`config.mk`:
```
export PLATFORM = ihp-sg13g2
export DESIGN_NAME = branch_pred_unit
export DESIGN_NICKNAME = d
export VERILOG_FILES = /design/src/rtl/rv32i_pkg.sv /design/src/rtl/branch_cmp.sv /design/src/rtl/branch_pred_unit.sv
export SDC_FILE = /design/constraint.sdc
export NUM_CORES = 2
export LEC_CHECK = 0
export BUFFER_PORTS_ARGS = -buffer_cell sg13g2_buf_2
export CAP_MARGIN = 5
export CORE_UTILIZATION = 55
export DETAILED_ROUTE_END_ITERATION = 10
export PLACE_DENSITY = 0.85
export SLEW_MARGIN = 25
export SYNTH_ARGS = -nofsm -noshare
export SYNTH_HDL_FRONTEND = slang
export SYNTH_HIERARCHICAL = 1
export SYNTH_SLANG_ARGS = --single-unit
```
`constraint.sdc`:
```
create_clock -name clk_i -period 3.8 [get_ports clk_i]
set_input_delay 0.19 -clock clk_i [delete_from_list [all_inputs] [get_ports clk_i]]
set_output_delay 0.19 -clock clk_i [all_outputs]
set_load 0.02 [all_outputs]
```
`src/rtl/rv32i_pkg.sv`:
```
`default_nettype none
// ============================================================================
// Module      : rv32i_pkg
// Description : Shared rv32i pipeline types: datapath width, branch kinds
//               and conditional-branch funct3 encodings.
// Revision    : 1.0 - initial release
// ============================================================================
package rv32i_pkg;

  localparam int DPW = 32;

  // Control-flow class of the instruction in execute
  typedef enum logic [1:0] {
    BR_NONE = 2'd0,
    BR_COND = 2'd1,
    BR_JAL  = 2'd2,
    BR_JALR = 2'd3
  } br_kind_t;

  // funct3 encodings of the conditional branches (010/011 are unused)
  typedef enum logic [2:0] {
    BC_BEQ  = 3'b000,
    BC_BNE  = 3'b001,
    BC_BLT  = 3'b100,
    BC_BGE  = 3'b101,
    BC_BLTU = 3'b110,
    BC_BGEU = 3'b111
  } br_cond_t;

endpackage
`default_nettype wire

```
`src/rtl/branch_cmp.sv`:
```
`default_nettype none
// ============================================================================
// Module      : branch_cmp
// Description : Combinational conditional-branch evaluator (funct3, rs1, rs2
//               -> taken). Reserved funct3 values resolve as not taken.
// Revision    : 1.0 - initial release
// ============================================================================
module branch_cmp #(
  parameter int DPW = 32
) (
  input  logic [2:0]     i_funct3,
  input  logic [DPW-1:0] i_rs1,
  input  logic [DPW-1:0] i_rs2,
  output logic           o_taken
);
  import rv32i_pkg::*;

  logic w_eq;
  logic w_lt_s;
  logic w_lt_u;

  assign w_eq   = (i_rs1 == i_rs2);
  assign w_lt_s = ($signed(i_rs1) < $signed(i_rs2));
  assign w_lt_u = (i_rs1 < i_rs2);

  // Select the comparison result that matches the branch condition
  always_comb begin
    o_taken = 1'b0;
    case (i_funct3)
      BC_BEQ:  o_taken = w_eq;
      BC_BNE:  o_taken = !w_eq;
      BC_BLT:  o_taken = w_lt_s;
      BC_BGE:  o_taken = !w_lt_s;
      BC_BLTU: o_taken = w_lt_u;
      BC_BGEU: o_taken = !w_lt_u;
      default: o_taken = 1'b0;
    endcase
  end

endmodule
`default_nettype wire

```
`src/rtl/branch_pred_unit.sv`:
```
`default_nettype none
// ============================================================================
// Module      : branch_pred_unit
// Description : Fetch PC owner with a direct-mapped BTB (2-bit counters) for
//               prediction, plus execute-stage branch resolution, redirect,
//               flush/misalign signalling and BTB training.
// Revision    : 1.0 - initial release
// ============================================================================
module branch_pred_unit #(
  parameter int             DPW       = rv32i_pkg::DPW,
  parameter logic [DPW-1:0] RESET_PC  = 32'h0000_0000,
  parameter logic [DPW-1:0] TRAP_PC   = 32'h0000_0004,
  parameter int             BTB_DEPTH = 16
) (
  input  logic                clk_i,
  input  logic                rst_i,
  input  logic                stall_i,
  output logic [DPW-1:0]      pcf_o,
  output logic                pred_taken_f_o,
  output logic [DPW-1:0]      pred_target_f_o,
  input  logic                ex_valid_i,
  input  rv32i_pkg::br_kind_t ex_kind_i,
  input  logic [2:0]          ex_funct3_i,
  input  logic [DPW-1:0]      ex_pc_i,
  input  logic [DPW-1:0]      ex_rs1_i,
  input  logic [DPW-1:0]      ex_rs2_i,
  input  logic [DPW-1:0]      ex_imm_i,
  input  logic                ex_pred_taken_i,
  input  logic [DPW-1:0]      ex_pred_target_i,
  output logic [DPW-1:0]      ex_link_o,
  output logic                flush_o,
  output logic                misalign_o
);
  import rv32i_pkg::*;

  localparam int IDX   = $clog2(BTB_DEPTH);
  localparam int TAG_W = DPW - IDX - 2;

  logic [DPW-1:0]       r_pcf;
  logic [BTB_DEPTH-1:0] r_btb_valid;
  logic [TAG_W-1:0]     r_btb_tag    [BTB_DEPTH];
  logic [DPW-1:0]       r_btb_target [BTB_DEPTH];
  logic [1:0]           r_btb_ctr    [BTB_DEPTH];

  logic [IDX-1:0]   w_f_idx;
  logic [TAG_W-1:0] w_f_tag;
  logic             w_f_hit;
  logic [IDX-1:0]   w_e_idx;
  logic [TAG_W-1:0] w_e_tag;
  logic             w_e_hit;
  logic             w_cond_taken;
  logic             w_resolve;
  logic             w_taken;
  logic [DPW-1:0]   w_target;
  logic             w_misalign;
  logic             w_mispredict;
  logic             w_train;
  logic [DPW-1:0]   w_next_pc;

  // Fetch-side lookup
  assign w_f_idx = r_pcf[IDX+1:2];
  assign w_f_tag = r_pcf[DPW-1:IDX+2];
  assign w_f_hit = r_btb_valid[w_f_idx] && (r_btb_tag[w_f_idx] == w_f_tag);

  assign pcf_o           = r_pcf;
  assign pred_taken_f_o  = w_f_hit && r_btb_ctr[w_f_idx][1];
  assign pred_target_f_o = pred_taken_f_o ? r_btb_target[w_f_idx] : (r_pcf + DPW'(4));

  // Execute-side lookup of the resolving branch's own entry
  assign w_e_idx = ex_pc_i[IDX+1:2];
  assign w_e_tag = ex_pc_i[DPW-1:IDX+2];
  assign w_e_hit = r_btb_valid[w_e_idx] && (r_btb_tag[w_e_idx] == w_e_tag);

  assign ex_link_o = ex_pc_i + DPW'(4);

  branch_cmp #(
    .DPW (DPW)
  ) u_branch_cmp (
    .i_funct3 (ex_funct3_i),
    .i_rs1    (ex_rs1_i),
    .i_rs2    (ex_rs2_i),
    .o_taken  (w_cond_taken)
  );

  // Resolve direction and target of the execute-stage control transfer
  always_comb begin
    w_resolve = ex_valid_i && (ex_kind_i != BR_NONE);
    w_taken   = 1'b0;
    w_target  = ex_pc_i + ex_imm_i;
    case (ex_kind_i)
      BR_COND: w_taken = w_cond_taken;
      BR_JAL:  w_taken = 1'b1;
      BR_JALR: begin
        w_taken  = 1'b1;
        w_target = (ex_rs1_i + ex_imm_i) & ~DPW'(1);
      end
      default: w_taken = 1'b0;
    endcase
  end

  // A misaligned taken target traps instead of being treated as a mispredict
  assign w_misalign   = w_resolve && w_taken && w_target[1];
  assign w_mispredict = w_resolve && !w_misalign &&
                        ((w_taken != ex_pred_taken_i) ||
                         (w_taken && (w_target != ex_pred_target_i)));
  assign w_train      = w_resolve && !w_misalign;

  assign misalign_o = !rst_i && w_misalign;
  assign flush_o    = !rst_i && (w_misalign || w_mispredict);

  // Next-PC priority: trap, mispredict redirect, stall hold, prediction
  always_comb begin
    w_next_pc = pred_target_f_o;
    if (w_misalign) begin
      w_next_pc = TRAP_PC;
    end else if (w_mispredict) begin
      w_next_pc = w_taken ? w_target : ex_link_o;
    end else if (stall_i) begin
      w_next_pc = r_pcf;
    end
  end

  // Fetch PC register
  always_ff @(posedge clk_i or posedge rst_i) begin
    if (rst_i) begin
      r_pcf <= RESET_PC;
    end else begin
      r_pcf <= w_next_pc;
    end
  end

  // BTB valid bits: set on taken allocation, cleared only by reset
  always_ff @(posedge clk_i or posedge rst_i) begin
    if (rst_i) begin
      r_btb_valid <= '0;
    end else if (w_train && w_taken) begin
      r_btb_valid[w_e_idx] <= 1'b1;
    end
  end

  // BTB payload (tag, target, counter) needs no reset; valid gates its use
  always_ff @(posedge clk_i) begin
    if (w_train) begin
      if (w_taken) begin
        r_btb_tag[w_e_idx]    <= w_e_tag;
        r_btb_target[w_e_idx] <= w_target;
        if (!w_e_hit) begin
          r_btb_ctr[w_e_idx] <= 2'b10;
        end else if (r_btb_ctr[w_e_idx] != 2'b11) begin
          r_btb_ctr[w_e_idx] <= r_btb_ctr[w_e_idx] + 2'b01;
        end
      end else if (w_e_hit && (r_btb_ctr[w_e_idx] != 2'b00)) begin
        r_btb_ctr[w_e_idx] <= r_btb_ctr[w_e_idx] - 2'b01;
      end
    end
  end

endmodule
`default_nettype wire
```
==> results <==
- The number of maximum-capacitance constraint violations is 0.
- STA classifies the critical path endpoint as a primary output.
- The number of nets in the layout is 7656.
- The number of max-fanout violations in the final report is 1.
- Cells with a size suffix above 1 make up a little under a tenth of the layout.
- The cell count after synthesis came out at about 5900.
- The path type of the worst setup path is input pin to primary output.
- In this run the cell area of the synthesized design comes to approximately 110000 µm².
- The remaining global-route overflow is 0.
- The count of unique library cells instantiated by Yosys is 41.
- The instance count on the critical path is 25.
- The clock net sink count is 1008.
- The CTS buffer count is 175.
- The share of synthesized area in the top cell type comes to 45.2%.
- For the worst setup path, the data required time is about 3.6 ns.
- Across all setup checks in the final design, the least slack found is -0.0521 ns.
- By instance count, the leading cell after synthesis is dfrbpq_1.
- Each instance of the synthesized netlist takes up on average 18.4 µm².
- The post-route antenna net violation count is 0.
- On the critical path, the stage with the largest delay is an instance of or4_1.
- The first TritonRoute pass finished after 5 iterations.
- In this run the worst path has a maximum fanout of 7.
- The layout filler cell count is 8524.
- The synthesized design contains just over 1000 register bits.
- The iteration-0 DRC count of the detailed router is 6553.
- The clock latency on the worst-skew pair is between 0.4 and 0.5 ns.
- Detailed placement ended at an HPWL of 215000 µm.
- Buffers placed on the I/O ports in this run total approximately 270.
- For this floorplan the total number of well-tap instances is 0.
- The initial antenna violation count is 0.
- Setup violations remaining at the end of the flow were counted as 1.
- The clock tree from TritonCTS is done.
- The clock skew is 0.0130 ns.
- The worst hold path belongs to the class input pin to flop.
- The final worst-path cycle share is 101%.
- The die area is 231000 µm².
- The worst pin sits at a relative slew slack of a little under 70%.
- The number of core rows is 117.
- The actual slew at the worst max-slew pin is between 0.8 and 0.9 ns.
- The cell family contributing the most delay on the critical path is simple AND/OR/NAND/NOR gates.
- The run finished, with violations left.
- The average wire per standard cell is 40.5 µm.
- The maximum clock path buffer count is 4.
- Entering global routing, the biggest net connects 17 pins.
- For this run, design rule violations remaining after detail routing come to 0.
- The sort of element at the start of the critical path is an input pin.
- Summed over all layers, the routed wires come to 303000 µm.
- Summed over all instances, the cell type with the most area after synthesis is dfrbpq_1.
- Dividing the detail-routed via count by the number of cells gives between 7 and 8.
- In this design, the stage delay of the slowest critical-path cell is 0.27 ns.
- Relative to the synthesized area, the layout overhead comes to 16.6%.
- Across the VDD grid, the largest voltage drop is 0.00549 V.
- The floorplan die height is 481 µm.
- The final hold slack is 0.111 ns.
- The number of antenna diodes in the final layout is 0.
- By count the netlist is led by dfrbpq_1 (1008), nand2_1 (980), o21ai_1 (880).
- Among all flip-flop cells after synthesis, the most frequent one is dfrbpq_1.
- Power spread over the standard cell area amounts to ~300 nW/µm².
- The leakage power figure is 5350 nW.
- Detailed routing inserted a total of 55700 vias.
- For this design, the CTS-stage hold fixing added 0 buffers.
- The end-of-flow core utilization is approximately 65%.
- The first global-routing pass estimated 434000 µm of wire.
- The worst endpoint data arrival time is 3.66 ns.
- The checks that failed: fanout limit, setup timing.
- The depth of the worst register-to-register path is 15.
- After synthesis, the cell types taking the most area are dfrbpq_1 (45%), mux4_1 (15%), o21ai_1 (7.3%), nand2_1 (6.5%), mux2_1 (4.0%).
- The total routing resource utilization after global routing is roughly 16%.
- Clock-pin slew was measured on the worst setup and hold paths at 0.02 ns.
- The count of buffering cells on the critical path with inverters included is 4.
- The floorplan step set the die width to 481 µm.
- The number of cells traversed by the worst hold path is 2.
- The final-layout setup total negative slack is -0.0521 ns.
- The starting utilization of the core area is 55.5%.
- Summing the sequential cell areas from Yosys gives 45.2% of the chip area.
- The final count of pins violating max slew is 0.
- Routability-driven placement finished with a final weighted congestion of 0.647.
- Setup repair after global routing could not meet its margin everywhere.
- The core region is 197000 µm².
- The via count of the first global-routing pass is 52000.
- The root buffer selected by CTS is buf_16.
- The worst slack after detailed placement is -0.147 ns.
- The number of I/O pins is 269.
- The maximum clock frequency is 0.260 GHz.
- The maximum level of the CTS H-tree is 5.
- The clock period minus final worst setup slack is 3.85 ns.
- The final hold violation count is 0.
- The number of warning messages in the yosys log is 4.
==> power by group <==
part | internal [W] | switching (W)
combinational | 0.00449 | 0.00473
sequential | 0.0176 | 0.00127
clock | 0.00678 | 0.00346
total | 0.0288 | 0.00946
==> state kept, by name (all words and copies together) (netlist names) <==
signal and count:
pcf_o 32, r_btb_valid 16, r_btb_ctr 32, r_btb_target 512
r_btb_tag 416
==> final timing paths <==
path / start / slack (ns) / endpoint
setup / recovery: ex_rs1_i[19] / -0.05 / flush_o
hold / removal: ex_pc_i[22] / 0.11 / r_btb_tag[14][16]
setup reg to reg: pcf_o[2] / 0.42 / pcf_o[14]
hold reg to reg: r_btb_target[6][1] / 0.27 / r_btb_target[6][1]
max in group asynchronous: rst_i / 2.61 / r_btb_valid[5]
min in group asynchronous: rst_i / 0.24 / pcf_o[1]
==> metrics by stage <==
| step | cells | power, W | instance area (µm²) |
|---|---|---|---|
| after global placement | 7278 | 0.0270 | 119000 |
| final | 7486 | 0.0383 | 127000 |
| after floorplan | 6884 | 0.0248 | 116000 |
| after global routing | 7486 | 0.0391 | 127000 |
| after detailed placement | 7278 | 0.0274 | 119000 |
| after CTS | 7460 | 0.0378 | 127000 |
==> cells by family after synthesis <==
family	share of synthesized area (%)
XOR/XNOR	3.11
AND/OR/NAND/NOR	15.1
buffers and inverters	6.59
multiplexers	19.3
flip-flops	45.2
other	0.00664
AO/OA/AOI/OAI	10.8
==> repair_timing <==
action | CTS | global route
pin swaps | 6 | 22
setup endpoints to repair | 44 | 16
gates resized for setup | 40 | 37
gates cloned | 0 | 0
setup buffers | 5 | 27
hold endpoints to repair | 0 | 0
==> layout by cell type, fill, tap and decap left out, types with 47 or more instances in the layout <==
cell type / count
dfrbpq_1: 1005
nand2_1: 978
tiehi: 960
o21ai_1: 880
buf_1: 712
mux4_1: 438
buf_2: 375
mux2_1: 243
nor2_1: 199
a21oi_1: 187
buf_16: 178
xnor2_1: 169
nand2b_1: 108
nand3_1: 103
inv_1: 98
nor3_1: 94
nand4_1: 73
and2_1: 72
xor2_1: 65
a221oi_1: 57
nor4_1: 55
buf_4: 48
or2_1: 47
==> worst reg2reg max path: stages (launching register included) <==
cell and delay, ns:
dfrbpq_2 0.27, buf_2 0.22, buf_2 0.26, mux4_1 0.31, mux4_1 0.23, xnor2_1 0.28, nand4_1 0.26, nor4_2 0.21
nand2_2 0.12, buf_4 0.15, buf_1 0.20, buf_1 0.22, a21oi_1 0.16, nand2b_1 0.12, a21oi_1 0.13, mux2_1 0.12
==> routing by layer <==
| metal | global-route usage, % | wire [µm] | up-vias |
|---|---|---|---|
| Metal1 | - | - | 24400 |
| Metal2 | 39.0 | 135000 | 26500 |
| Metal3 | 24.3 | 126000 | 4612 |
| Metal4 | 3.42 | 39700 | 184 |
| Metal5 | 0.155 | 1990 | - |
==> area by class of cell <==
cell class,count,area (µm²),area share [%]
tie cells,960,6970,5.47
inverters,104,581,0.456
repair buffers,1150,9640,7.57
flip-flops and latches,1008,49400,38.8
clock buffers,177,8030,6.30
multi-input cells,4087,52800,41.5
Power figures use the tool's default switching activity.
